**src/rtl/tl_mem_port_arbiter.sv**
```systemverilog
// ---------------------------------------------------------------------------
// tl_mem_port_arbiter
//
// Shares one TileLink-UL memory port between N_REQ requesters, for example
// L2 refill/writeback engines or per-bank L2 slices.
//
// A channel: round-robin grant. The grant is held for every beat of a
// multi-beat PutFullData/PutPartialData burst. The winner's index goes into
// the top IDX_W bits of mem_a_source_o.
// D channel: each beat goes back to the requester named by the top IDX_W
// bits of mem_d_source_i. This path keeps no state, so A and D traffic move
// independently of each other.
//
// Build option:
//   TL_ARB_FIXED_PRIO_EN - when defined, the IDLE grant is fixed priority
//                          (lowest index wins) and the round-robin pointer
//                          is not built. Burst locking does not change.
//
// Ports:
//   clk_i, rst_ni           clock, asynchronous active-low reset
//   req_a_*                 per-requester A channel (flattened N_REQ vectors)
//   mem_a_*                 memory-side A channel
//   mem_d_*                 memory-side D channel
//   req_d_valid_o/ready_i   per-requester D handshake
//   req_d_*_o               D payload broadcast to all requesters
//   arb_busy_o              burst lock held
//
// state    | meaning
// ---------+---------------------------------------------------------------
// ST_IDLE  | free arbitration; a multi-beat Put that fires takes the lock
// ST_BURST | grant held by lock_idx_q until the last beat of the burst fires
// ---------------------------------------------------------------------------
module tl_mem_port_arbiter #(
    parameter int unsigned N_REQ     = 2,
    parameter int unsigned ADDR_W    = 64,
    parameter int unsigned DATA_W    = 64,
    parameter int unsigned SRC_W     = 4,
    parameter int unsigned MAX_BEATS = 8,
    localparam int unsigned IDX_W    = (N_REQ > 1) ? $clog2(N_REQ) : 1,
    localparam int unsigned LSRC_W   = SRC_W - IDX_W,
    localparam int unsigned MASK_W   = DATA_W / 8
) (
    input  logic                       clk_i,
    input  logic                       rst_ni,

    input  logic [N_REQ-1:0]           req_a_valid_i,
    output logic [N_REQ-1:0]           req_a_ready_o,
    input  logic [N_REQ*3-1:0]         req_a_opcode_i,
    input  logic [N_REQ*3-1:0]         req_a_param_i,
    input  logic [N_REQ*3-1:0]         req_a_size_i,
    input  logic [N_REQ*LSRC_W-1:0]    req_a_source_i,
    input  logic [N_REQ*ADDR_W-1:0]    req_a_address_i,
    input  logic [N_REQ*MASK_W-1:0]    req_a_mask_i,
    input  logic [N_REQ*DATA_W-1:0]    req_a_data_i,

    output logic                       mem_a_valid_o,
    input  logic                       mem_a_ready_i,
    output logic [2:0]                 mem_a_opcode_o,
    output logic [2:0]                 mem_a_param_o,
    output logic [2:0]                 mem_a_size_o,
    output logic [SRC_W-1:0]           mem_a_source_o,
    output logic [ADDR_W-1:0]          mem_a_address_o,
    output logic [MASK_W-1:0]          mem_a_mask_o,
    output logic [DATA_W-1:0]          mem_a_data_o,

    input  logic                       mem_d_valid_i,
    output logic                       mem_d_ready_o,
    input  logic [2:0]                 mem_d_opcode_i,
    input  logic [1:0]                 mem_d_param_i,
    input  logic [2:0]                 mem_d_size_i,
    input  logic [SRC_W-1:0]           mem_d_source_i,
    input  logic [1:0]                 mem_d_sink_i,
    input  logic                       mem_d_denied_i,
    input  logic [DATA_W-1:0]          mem_d_data_i,
    input  logic                       mem_d_corrupt_i,

    output logic [N_REQ-1:0]           req_d_valid_o,
    input  logic [N_REQ-1:0]           req_d_ready_i,
    output logic [2:0]                 req_d_opcode_o,
    output logic [1:0]                 req_d_param_o,
    output logic [2:0]                 req_d_size_o,
    output logic [LSRC_W-1:0]          req_d_source_o,
    output logic [1:0]                 req_d_sink_o,
    output logic                       req_d_denied_o,
    output logic [DATA_W-1:0]          req_d_data_o,
    output logic                       req_d_corrupt_o,

    output logic                       arb_busy_o
);

    localparam int unsigned CNT_W = $clog2(MAX_BEATS + 1);

    typedef enum logic [0:0] {
        ST_IDLE  = 1'b0,
        ST_BURST = 1'b1
    } state_t;

    state_t             state_q, state_d;
    logic [IDX_W-1:0]   lock_idx_q, lock_idx_d;
    logic [CNT_W-1:0]   beat_cnt_q, beat_cnt_d;
`ifndef TL_ARB_FIXED_PRIO_EN
    logic [IDX_W-1:0]   rr_ptr_q, rr_ptr_d;
`endif

    // Per-requester views of the flattened payload buses.
    logic [N_REQ-1:0][2:0]        a_opcode;
    logic [N_REQ-1:0][2:0]        a_param;
    logic [N_REQ-1:0][2:0]        a_size;
    logic [N_REQ-1:0][LSRC_W-1:0] a_source;
    logic [N_REQ-1:0][ADDR_W-1:0] a_address;
    logic [N_REQ-1:0][MASK_W-1:0] a_mask;
    logic [N_REQ-1:0][DATA_W-1:0] a_data;

    assign a_opcode  = req_a_opcode_i;
    assign a_param   = req_a_param_i;
    assign a_size    = req_a_size_i;
    assign a_source  = req_a_source_i;
    assign a_address = req_a_address_i;
    assign a_mask    = req_a_mask_i;
    assign a_data    = req_a_data_i;

    logic [IDX_W-1:0]   sel_idx;
    logic [IDX_W-1:0]   cand;
    logic               sel_hit;
    logic               a_fire;
    logic [CNT_W-1:0]   sel_beats;

    // Number of beats in the request that starts at the selected requester.
    // Only Put messages carry more than one beat.
    function automatic logic [CNT_W-1:0] burst_beats(input logic [2:0] opcode,
                                                     input logic [2:0] size);
        int unsigned beats;
        beats = 1;
        if ((opcode == 3'd0 || opcode == 3'd1) && size >= 3'd3) begin
            beats = 32'd1 << (size - 3'd3);
            if (beats > MAX_BEATS) begin
                beats = MAX_BEATS;
            end
        end
        return CNT_W'(beats);
    endfunction

    // Grant selection. During a burst only the lock owner is considered.
    // In IDLE the descending loop leaves the lowest-ranked valid candidate
    // as the winner.
    always_comb begin
        sel_idx = '0;
        sel_hit = 1'b0;
        cand    = '0;
        if (state_q == ST_BURST) begin
            sel_idx = lock_idx_q;
            sel_hit = 1'b1;
        end else begin
            for (int k = N_REQ - 1; k >= 0; k--) begin
`ifdef TL_ARB_FIXED_PRIO_EN
                cand = IDX_W'(k);
`else
                cand = IDX_W'((32'(rr_ptr_q) + 32'(k)) % N_REQ);
`endif
                if (req_a_valid_i[cand]) begin
                    sel_idx = cand;
                    sel_hit = 1'b1;
                end
            end
        end
    end

    assign mem_a_valid_o   = sel_hit & req_a_valid_i[sel_idx];
    assign a_fire          = mem_a_valid_o & mem_a_ready_i;
    assign mem_a_opcode_o  = a_opcode[sel_idx];
    assign mem_a_param_o   = a_param[sel_idx];
    assign mem_a_size_o    = a_size[sel_idx];
    assign mem_a_source_o  = {sel_idx, a_source[sel_idx]};
    assign mem_a_address_o = a_address[sel_idx];
    assign mem_a_mask_o    = a_mask[sel_idx];
    assign mem_a_data_o    = a_data[sel_idx];
    assign sel_beats       = burst_beats(a_opcode[sel_idx], a_size[sel_idx]);

    always_comb begin
        req_a_ready_o = '0;
        if (sel_hit) begin
            req_a_ready_o[sel_idx] = mem_a_ready_i;
        end
    end

    always_comb begin
        state_d    = state_q;
        lock_idx_d = lock_idx_q;
        beat_cnt_d = beat_cnt_q;
`ifndef TL_ARB_FIXED_PRIO_EN
        rr_ptr_d   = rr_ptr_q;
`endif
        case (state_q)
            ST_IDLE: begin
                if (a_fire) begin
`ifndef TL_ARB_FIXED_PRIO_EN
                    rr_ptr_d = (32'(sel_idx) == N_REQ - 1) ? '0 : sel_idx + 1'b1;
`endif
                    if (sel_beats > CNT_W'(1)) begin
                        state_d    = ST_BURST;
                        lock_idx_d = sel_idx;
                        beat_cnt_d = sel_beats - 1'b1;
                    end
                end
            end
            ST_BURST: begin
                // A beat with valid low leaves the lock and the count as they are.
                if (a_fire) begin
                    beat_cnt_d = beat_cnt_q - 1'b1;
                    if (beat_cnt_q == CNT_W'(1)) begin
                        state_d = ST_IDLE;
                    end
                end
            end
            default: begin
                state_d = ST_IDLE;
            end
        endcase
    end

    always_ff @(posedge clk_i or negedge rst_ni) begin
        if (!rst_ni) begin
            state_q    <= ST_IDLE;
            lock_idx_q <= '0;
            beat_cnt_q <= '0;
`ifndef TL_ARB_FIXED_PRIO_EN
            rr_ptr_q   <= '0;
`endif
        end else begin
            state_q    <= state_d;
            lock_idx_q <= lock_idx_d;
            beat_cnt_q <= beat_cnt_d;
`ifndef TL_ARB_FIXED_PRIO_EN
            rr_ptr_q   <= rr_ptr_d;
`endif
        end
    end

    assign arb_busy_o = (state_q == ST_BURST);

    // D channel. A source whose index names no requester is accepted and
    // dropped, so a bad response cannot wedge the memory port.
    logic [IDX_W-1:0] d_idx;
    logic             d_hit;

    assign d_idx = mem_d_source_i[SRC_W-1 -: IDX_W];
    assign d_hit = (32'(d_idx) < N_REQ);

    always_comb begin
        req_d_valid_o = '0;
        mem_d_ready_o = 1'b1;
        if (d_hit) begin
            req_d_valid_o[d_idx] = mem_d_valid_i;
            mem_d_ready_o        = req_d_ready_i[d_idx];
        end
    end

    assign req_d_opcode_o  = mem_d_opcode_i;
    assign req_d_param_o   = mem_d_param_i;
    assign req_d_size_o    = mem_d_size_i;
    assign req_d_source_o  = mem_d_source_i[LSRC_W-1:0];
    assign req_d_sink_o    = mem_d_sink_i;
    assign req_d_denied_o  = mem_d_denied_i;
    assign req_d_data_o    = mem_d_data_i;
    assign req_d_corrupt_o = mem_d_corrupt_i;

endmodule

```
**config.mk**
```make
export PLATFORM = ihp-sg13g2
export DESIGN_NAME = tl_mem_port_arbiter
export DESIGN_NICKNAME = d
export VERILOG_FILES = /design/src/rtl/tl_mem_port_arbiter.sv
export SDC_FILE = /design/constraint.sdc
export NUM_CORES = 1
export LEC_CHECK = 0
export ABC_AREA = 1
export BUFFER_PORTS_ARGS = -buffer_cell sg13g2_buf_2
export CELL_PAD_IN_SITES_DETAIL_PLACEMENT = 1
export CELL_PAD_IN_SITES_GLOBAL_PLACEMENT = 1
export CORE_MARGIN = 20
export CORE_UTILIZATION = 14
export CTS_CLUSTER_SIZE = 7
export DETAILED_ROUTE_END_ITERATION = 10
export PLACE_DENSITY = 0.85
export REMOVE_ABC_BUFFERS = 1
export SKIP_LAST_GASP = 1
export SYNTH_ARGS = -nofsm -noshare
export SYNTH_HDL_FRONTEND = slang
export SYNTH_SLANG_ARGS = --single-unit
```
**constraint.sdc**
```tcl
create_clock -name clk_i -period 1.15 [get_ports clk_i]
set_input_delay 0.23 -clock clk_i [delete_from_list [all_inputs] [get_ports clk_i]]
set_output_delay 0.23 -clock clk_i [all_outputs]
set_load 0.05 [all_outputs]
```
# Word level (Yosys, flattened, before mapping)
# Cells that the tools add are included.
[op_classes]
eq_ne = 5
muxes = 45
n_shift = 1
n_bitwise = 5
n_reduce_logical = 8
add_sub_neg = 5
magnitude_cmp = 9
[ops]
columns = ["operator", "count"]
rows = [
  ["64-bit two-way mux", 4],
  ["32-bit by 4-bit greater-than comparator with 1-bit output (second input constant)", 1],
  ["1-bit by 3-bit left shift with 32-bit output (first input constant)", 1],
  ["3-bit two-way mux", 8],
  ["1-bit two-way mux", 21],
  ["4-bit two-way mux", 5],
  ["8-bit two-way mux", 2],
  ["1-bit by 2-bit < comparator with 1-bit output (second input constant)", 4],
  ["4-bit case mux with 2 select lines", 1],
  ["4-bit by 1-bit subtractor with 4-bit output (second input constant)", 2],
  ["3-bit AND reduction", 2],
  ["2-bit AND", 2],
  ["4-bit by 1-bit equality test with 1-bit output (second input constant)", 1],
  ["4-bit by 1-bit greater-than comparator with 1-bit output (second input constant)", 1],
  ["2-bit != test (second input constant)", 2],
  ["3-bit by 1-bit equality test with 1-bit output (second input constant)", 1],
  ["3-bit by 2-bit greater-or-equal comparator with 1-bit output (second input constant)", 1],
  ["1-bit logical AND", 3],
  ["3-bit zero test", 1],
  ["3-bit by 2-bit subtractor with 3-bit output (second input constant)", 1],
  ["1-bit adder (second input constant)", 2],
  ["1-bit AND", 2],
  ["1-bit demux with 1-bit select", 2],
  ["1-bit greater-or-equal comparator (second input constant)", 2],
  ["other kinds (6)", 6],
]
[totals]
word_cells = 82
input_bits = 384
out_inout_bits = 235
reg_bits = 7

# Depth between registers and ports, before layout
# Gate-level depths: netlist (run 1).
[depth]
depth_word = 17
ltp_mapped = 12
ltp_nobuf = 11

# Worst setup path after synthesis (run 1)
# OpenSTA, ideal clock, no wires.
[synth_path]
path_kind = "flip-flop to output port"
startpoint = "register state_q (netlist: arb_busy_o)"
endpoint = "output req_a_ready_o[0]"
path_slack_ns = -0.511
t_required_ns = 0.920
n_path_buf = 4
stages_incl_launch_ff = 9
arrival_ns = 1.431
path_cell_list = "dfrbpq_1 > buf_16 > nor2_2 > nand2_2 > nand2_2 > buf_8 > buf_4 > buf_4 > nor3_1"
[synth_between]
elab_chain_cells = 7
elab_cells_between_ends = 9
classes_between = "2 x order compare; 5 x mux; 1 x bitwise; 1 x reduce/logical"
[synth_lines]
columns = ["element", "line_no", "text"]
rows = [
  ["start, declared", "98", "state_t state_q, state_d;"],
  ["start signal, assigned", "230", "state_q <= state_d;"],
  ["1-bit two-way mux *", "150", "if (state_q == ST_BURST) begin"],
  ["net sel_idx", "122", "logic [IDX_W-1:0] sel_idx;"],
  ["1-bit by 2-bit < comparator with 1-bit output (implied by the code) / 1-bit greater-or-equal comparator (equally long branches)", "182", "req_a_ready_o[sel_idx] = mem_a_ready_i;"],
  ["1-bit logical AND (implied by the code)", "182", ""],
  ["1-bit two-way mux (implied by the code)", "182", ""],
  ["1-bit demux with 1-bit select *", "182", ""],
  ["2-bit AND (no line) *", "n/a", ""],
  ["2-bit two-way mux *", "181", "if (sel_hit) begin"],
  ["end, declared", "47", "output logic [N_REQ-1:0] req_a_ready_o,"],
]
# The timed path passes the listed nets; every way through them passes the cells marked *.

# Worst setup path in the final report (run 1)
[layout_path]
startpoint = "register state_q (netlist: arb_busy_o)"
endpoint = "output mem_a_data_o[41]"
[layout_between]
elab_chain_cells = 3
[layout_lines]
columns = ["element", "line_no", "text"]
rows = [
  ["1-bit two-way mux", "150", ""],
  ["64-bit two-way mux (implied by the code) (2 in a row)", "176", "assign mem_a_data_o = a_data[sel_idx];"],
  ["end, declared", "64", "output logic [DATA_W-1:0] mem_a_data_o,"],
]
# No other way between the ends. The select of a mux whose other input is x is not followed.

==> results of run 1 <==
## routing by layer
layer	track usage (%)	wire length (um)	part of all wire [%]	up-vias
Metal4	0.513	2810	5.5	18
Metal5	1.75	1770	3.5	-
Metal1	-	-	-	2015
Metal2	31.6	25200	49	2222
Metal3	19.4	21200	42	173
## what timing repair did
item / 4_1_cts / 5_1_grt
hold buffers: 0 / 0
setup endpoints to repair: 159 / 159
hold endpoints to repair: 0 / 0
setup buffers: 41 / 16
pin swaps: 12 / 13
gates resized for setup: 335 / 56
## per-stage QoR
stage                     util (%)  instance area [um2]  setup TNS [ns]  hold WS [ns]
after floorplan                  -                 3690         -303.81         0.274
after CTS                     37.0                11500          -23.48         0.316
after detailed placement      27.8                 8660          -26.45         0.315
after global placement        27.8                 8650          -23.52         0.307
after global routing          38.3                11900          -33.95         0.334
final                         38.3                11900          -25.23         0.323
## worst register-to-register path: cells and delay by family (launching register included)
kind	cells	stage delay, ns
buffers and inverters	5	0.39
flip-flops	1	0.17
AND/OR/NAND/NOR	8	0.62
## area by class of cell
class,count,area [um2],area share [%]
timing repair buffer,560,8070,67.7
inverter,16,98.0,0.822
clock buffer,3,70.8,0.594
clock inverter,1,5.44,0.0457
multi-input combinational,214,3330,27.9
sequential,7,345,2.89
## power breakdown
| part | switching, mW | internal (mW) |
|---|---|---|
| Sequential | 0.0631 | 0.485 |
| Clock | 0.0760 | 0.194 |
| Combinational | 5.68 | 6.81 |
| Total | 5.82 | 7.49 |
## cells by family (layout without fill, tap and decap cells)
kind of cell    after synthesis  after routing  share of synthesized area (%)
compound gates                9              9                           1.81
buf+inv                     114            580                           20.4
mux                         144            144                           57.8
simple gates                 61             61                           12.4
flops                         7              7                           7.59
## cells in the final DEF, fill, tap and decap left out
| cell | synthesis | layout |
|---|---|---|
| nor2_2 | 5 | 7 |
| nor3_2 | 2 | 3 |
| inv_1 | 14 | 13 |
| buf_8 | 1 | 163 |
| nand2b_1 | 1 | 1 |
| buf_16 | 1 | 19 |
| buf_1 | 80 | 46 |
| nor2b_1 | 3 | 3 |
| inv_2 | 1 | 3 |
| a21oi_1 | 3 | 1 |
| buf_4 | 6 | 12 |
| inv_4 | 1 | 1 |
| nand2_1 | 16 | 7 |
| buf_2 | 10 | 323 |
| dfrbpq_2 | 0 | 1 |
| nand2_2 | 8 | 17 |
| mux2_2 | 0 | 9 |
| nand3_1 | 16 | 16 |
| nor3_1 | 4 | 3 |
| nor2_1 | 3 | 1 |
| dfrbpq_1 | 7 | 6 |
| and2_1 | 2 | 2 |
| a21oi_2 | 0 | 2 |
| o21ai_1 | 6 | 6 |
| nand4_1 | 1 | 1 |
| mux2_1 | 144 | 135 |
## worst min-delay path by stage
stage	from	endpoint	slack, ns	depth (start not counted)
2_1_floorplan	rr_ptr_q	rr_ptr_q	0.27	2
3_3_place_gp	beat_cnt_q[2]	beat_cnt_q[2]	0.31	2
3_5_place_dp	beat_cnt_q[1]	beat_cnt_q[1]	0.32	2
4_1_cts	beat_cnt_q[1]	beat_cnt_q[1]	0.32	2
5_1_grt	beat_cnt_q[3]	beat_cnt_q[3]	0.33	2
6_report	beat_cnt_q[3]	beat_cnt_q[3]	0.32	2
## state kept, by name, summed over array words and instances, names as in the netlist
name        count
arb_busy_o      1
lock_idx_q      1
rr_ptr_q        1
beat_cnt_q      4
==> reports/results.ini, run 1 <==
[outcome]
status = complete, but fails checks
violations = setup timing

[critical_path]
cp_common_cell = buf_16
cp.depth = 9
r2r_start = rr_ptr_q
reg2reg_to = beat_cnt_q[2]
critical-path-max-stage-delay_ns = 0.21
path_cells = nor2_2, nand2_2, nand2_2, buf_8, buf_16, buf_16, buf_16, mux2_1, buf_8
crit_arrival_ns = 1.15
setup.worst_path.class = reg -> out
worstPathMaxFanout = 8
crit_path_end_kind = primary output
critPathBufInv = 5
crit_start = arb_busy_o
cp-start-kind = register
cpLargestDelayFamily = buffers and inverters
r2r_setup_slack_ns = -0.14
crit_slowest_cell = dfrbpq_2
worstPathRequired_ns = 0.92
reg2reg_depth = 13
cp-endpoint = mem_a_data_o[41]

[clocking]
path_clk_slew_ns = 0.02
clk_path_buf_depth = 2
numCtsBuffers = 3
clk_latency_ns = 0.12
ctsHtreeMaxLevel = 1
cts_num_sinks = 7
cts_tree = done
clockRootBuffer = buf_8

[timing]
fin_skew_ns = 0.00123
hold_viol = 0
maxSlewHeadroom_pct = 93.0
finalCritPeriodShare_pct = 120
setup_viol = 156
rsz0062_at_grt = yes
max_freq_mhz = 724
drv_fanout = 0
report.final.slew_viol_count = 0
period_needed_ns = 1.38
tightest_slew_ns = 0.176
postLayoutSetupSlackWorst_ns = -0.232

[die]
rows = 46
die_w_um = 220
coreArea_um2 = 31100
die-area_um2 = 48200
ioPinCount = 619
n_tap_cell = 0
die_h_um = 220
start_util_pct = 14.5

[drt]
wl_per_cell_um = 63.7
routed_wl_um = 51000
firstDrtPassIters = 4
drc = 0
final_antenna_net_count = 0
drtIter0Drc = 354
num_vias = 4428
viasPerCell = 5.53

[global_route]
grt.total_usage_pct = 13.0
grt_first_pass_wirelength_um = 60800
antenna_found_initial = 0
grt_max_degree = 9
grt_pass1_vias = 4422
overflow = 0

[pwr]
power_mw = 13.3
max-vdd-ir-drop_v = 0.0109
power.leakage_nw = 1290
power_density_nw_per_um2 = 1120

[synth]
yosysMostFrequentCell = mux2_1
synth_warnings = 1
syn_avg_cell_area_um2 = 13.5
synth-main-ff-cell = dfrbpq_1
synth_cell_type_count = 23
synth_cells = 335
yosysSeqAreaShare_pct = 7.59
ys_seq_elements = 7
yosys-top-cells-area = mux2_1, buf_1, dfrbpq_1
synth_top_area_share_pct = 57.8
yosys.area.top_type = mux2_1
netlist_area_um2 = 4520
synthTopCellsByCount = mux2_1, buf_1, nand2_1, nand3_1, inv_1

[run]
maxCapViolations = 0

[cells_and_area]
syn_to_final_growth_pct = 164
drive_gt1_share_pct = 69.9
diodes = 0
fin_cells = 801
fill_cells = 2203
final_nets = 1186

[place]
hpwlAfterDp_um = 43300
port_buffers = 460
place.gp.congestion = 0.731
place_inst = 753
dp_worst_setup_slack_ns = -0.428

[worst_hold_path]
hold_class = reg -> reg

(Power assumes the default switching activity.)
==> run 2, diff against run 1 <==
--- a/config.mk
+++ b/config.mk
@@ -6,14 +6,14 @@
 export NUM_CORES = 1
 export LEC_CHECK = 0
 export ABC_AREA = 1
-export BUFFER_PORTS_ARGS = -buffer_cell sg13g2_buf_2
 export CELL_PAD_IN_SITES_DETAIL_PLACEMENT = 1
 export CELL_PAD_IN_SITES_GLOBAL_PLACEMENT = 1
-export CORE_MARGIN = 20
-export CORE_UTILIZATION = 14
+export CORE_AREA = 20 20 193 196
 export CTS_CLUSTER_SIZE = 7
 export DETAILED_ROUTE_END_ITERATION = 10
-export PLACE_DENSITY = 0.85
+export DIE_AREA = 0 0 213 216
+export DONT_BUFFER_PORTS = 1
+export PLACE_DENSITY = 0.45
 export REMOVE_ABC_BUFFERS = 1
 export SKIP_LAST_GASP = 1
 export SYNTH_ARGS = -nofsm -noshare
==> reports/results.ini, run 2 (same netlist as run 1, synthesis figures left out) <==
[drt]
firstDrtPassIters = 4  ; unchanged
viasPerCell = 6.88  ; +24%
drtIter0Drc = 241  ; -32%
metal4WireLength_um = 5260  ; +87%
num_vias = 3219  ; -27%
final_antenna_net_count = 0  ; unchanged
wl_metal2_um = 25300  ; +0.54%
drc = 0  ; unchanged
wl_per_cell_um = 111  ; +74%
dr_wl_metal3_um = 20900  ; -1.6%
routed_wl_um = 51900  ; +1.7%

[cells_and_area]
multiInputGateArea_um2 = 3320  ; -0.27%
regMostFlops = beat_cnt_q
diodes = 0  ; unchanged
final_cell_mix = buf_8, mux2_1, buf_16
fill_cells = 2020  ; -8.3%
regArea_um2 = 345  ; unchanged
largest_reg_flops = 4  ; unchanged
syn_to_final_growth_pct = 104
post-route-util_pct = 31.4  ; -6.9 points
drive_gt1_share_pct = 52.8  ; -17 points
final_common_cell = buf_8
final_nets = 853  ; -28%

[pwr]
pwr-share-clk_pct = 2.1  ; about the same
max-vdd-ir-drop_v = 0.0164  ; +50%
seqPwrFrac_pct = 4.1  ; about the same
p_comb_share_pct = 93.8  ; about the same
power.leakage_nw = 1370  ; +6.3%
power_density_nw_per_um2 = 1420  ; +28%
p_int_mw = 7.51  ; +0.25%
switching_share_pct = 42.9  ; -0.78 points
p_sw_mw = 5.65  ; -2.9%

[clocking]
clk_latency_ns = 0.12  ; about the same
numCtsBuffers = 3  ; unchanged
ctsHoldBuffers = 0  ; unchanged
path_clk_slew_ns = 0.02  ; about the same
clk_path_buf_depth = 2  ; unchanged
ctsHtreeMaxLevel = 1  ; unchanged
cts_num_sinks = 7  ; unchanged
clockRootBuffer = buf_8
cts_tree = done

[critical_path]
r2r_setup_slack_ns = -0.18  ; -0.04 ns
cp_common_cell = buf_16
reg2reg_depth = 15  ; +2
setup.worst_path.class = reg -> out
critPathBufInv = 7  ; +2
crit_arrival_ns = 1.20  ; +0.05 ns
path_cells = inv_2, nand2_2, nand2_2, nand2_2, buf_8, buf_16, buf_16, buf_16, buf_16, mux2_1, buf_8
cp-start-kind = register
r2r_start = rr_ptr_q
crit_path_end_kind = primary output
worstPathMaxFanout = 8  ; unchanged
critical-path-max-stage-delay_ns = 0.17  ; -0.04 ns
crit_slowest_cell = dfrbpq_1
cp.depth = 11  ; +2
cpLargestDelayFamily = buffers and inverters
worstPathRequired_ns = 0.92  ; about the same
reg2reg_to = beat_cnt_q[3]

[timing]
fin_skew_ns = 0.000175  ; -0.00105 ns
report.final.slew_viol_count = 0  ; unchanged
tightest_slew_ns = 0.237  ; +0.0608 ns
setup_viol = 159  ; +1.9%
max_freq_mhz = 699  ; -3.4%
period_needed_ns = 1.43  ; +0.0482 ns
finalCritPeriodShare_pct = 124  ; +4.2 points
hold_viol = 0  ; unchanged
drv_fanout = 0  ; unchanged
rsz0062_at_grt = yes
setup_tns_ns = -31.66  ; -6.43 ns
maxSlewHeadroom_pct = 90.6  ; -2.4 points
postLayoutSetupSlackWorst_ns = -0.280  ; -0.0482 ns

[place]
place.gp.congestion = 0.942  ; +29%
hpwlAfterDp_um = 49400  ; +14%
port_buffers = 0  ; -100%

[global_route]
antenna_found_initial = 0  ; unchanged
grt_max_degree = 9  ; unchanged
grt.total_usage_pct = 14.1  ; +1.1 points
grt_first_pass_wirelength_um = 60000  ; -1.3%
overflow = 0  ; unchanged
grt_pass1_vias = 3176  ; -28%

[worst_hold_path]
hold_class = in -> async

[die]
rows = 45  ; -2.2%
die_w_um = 213  ; -3.0%
n_tap_cell = 0  ; unchanged
start_util_pct = 15.4  ; +0.86 points
coreArea_um2 = 29400  ; -5.6%
ioPinCount = 619  ; unchanged
die-area_um2 = 46000  ; -4.6%
die_h_um = 216  ; -1.7%

[run]
maxCapViolations = 0  ; unchanged

[outcome]
status = complete, but fails checks
violations = setup timing

run 2: cell types whose count changed in the layout (fill, tap and decap cells not counted), moves of 7 or more:
cell    change
buf_8       +7
buf_2     -313
buf_16      +7
buf_4      -10
buf_1      -24
run 2: power by group through the flow:
stage	combinational, mW	sequential (mW)	clock (mW)
after CTS	12.2	0.539	0.272
after global routing	12.7	0.550	0.285
after global placement	10.5	0.535	0
after floorplan	4.03	0.562	0
final	12.3	0.542	0.272
after detailed placement	10.6	0.537	0
run 2: final cells by class:
type / count / area share [%]
multi-input combinational: 214 / 35.9
sequential: 7 / 3.73
clock buffer: 3 / 0.766
timing repair buffer: 227 / 58.4
inverter: 16 / 1.08
clock inverter: 1 / 0.0589
run 2: per-layer routing:
metal / part of all wire, % / GRT usage (%)
Metal5: 0.71 / 0.387
Metal4: 10 / 4.96
Metal3: 40 / 19.6
Metal2: 49 / 33.4
run 2: worst max-delay path by stage:
stage	startpoint	to	slack [ns]
final	rr_ptr_q	mem_a_data_o[38]	-0.28
after global routing	rr_ptr_q	mem_a_address_o[25]	-0.35
after CTS	rr_ptr_q	mem_a_address_o[25]	-0.29
after detailed placement	req_a_valid_i[1]	mem_a_address_o[25]	-0.42
after global placement	req_a_valid_i[1]	mem_a_source_o[0]	-0.24
after floorplan	arb_busy_o	beat_cnt_q[1]	-2.76
run 2: stage by stage:
step	setup WS (ns)	power [mW]	hold slack, ns	area (um2)	cells
after global placement	-0.238	11.1	0.308	8040	434
after global routing	-0.350	13.5	0.196	9240	468
final	-0.280	13.2	0.202	9240	468
after CTS	-0.286	13.0	0.201	9120	461
after detailed placement	-0.421	11.2	0.317	8060	436
after floorplan	-2.76	4.60	0.274	3690	237
run 2: what timing repair did:
item,in CTS,in global routing
gates resized for setup,78,18
setup buffers,24,11
setup endpoints to repair,156,159
pin swaps,8,8
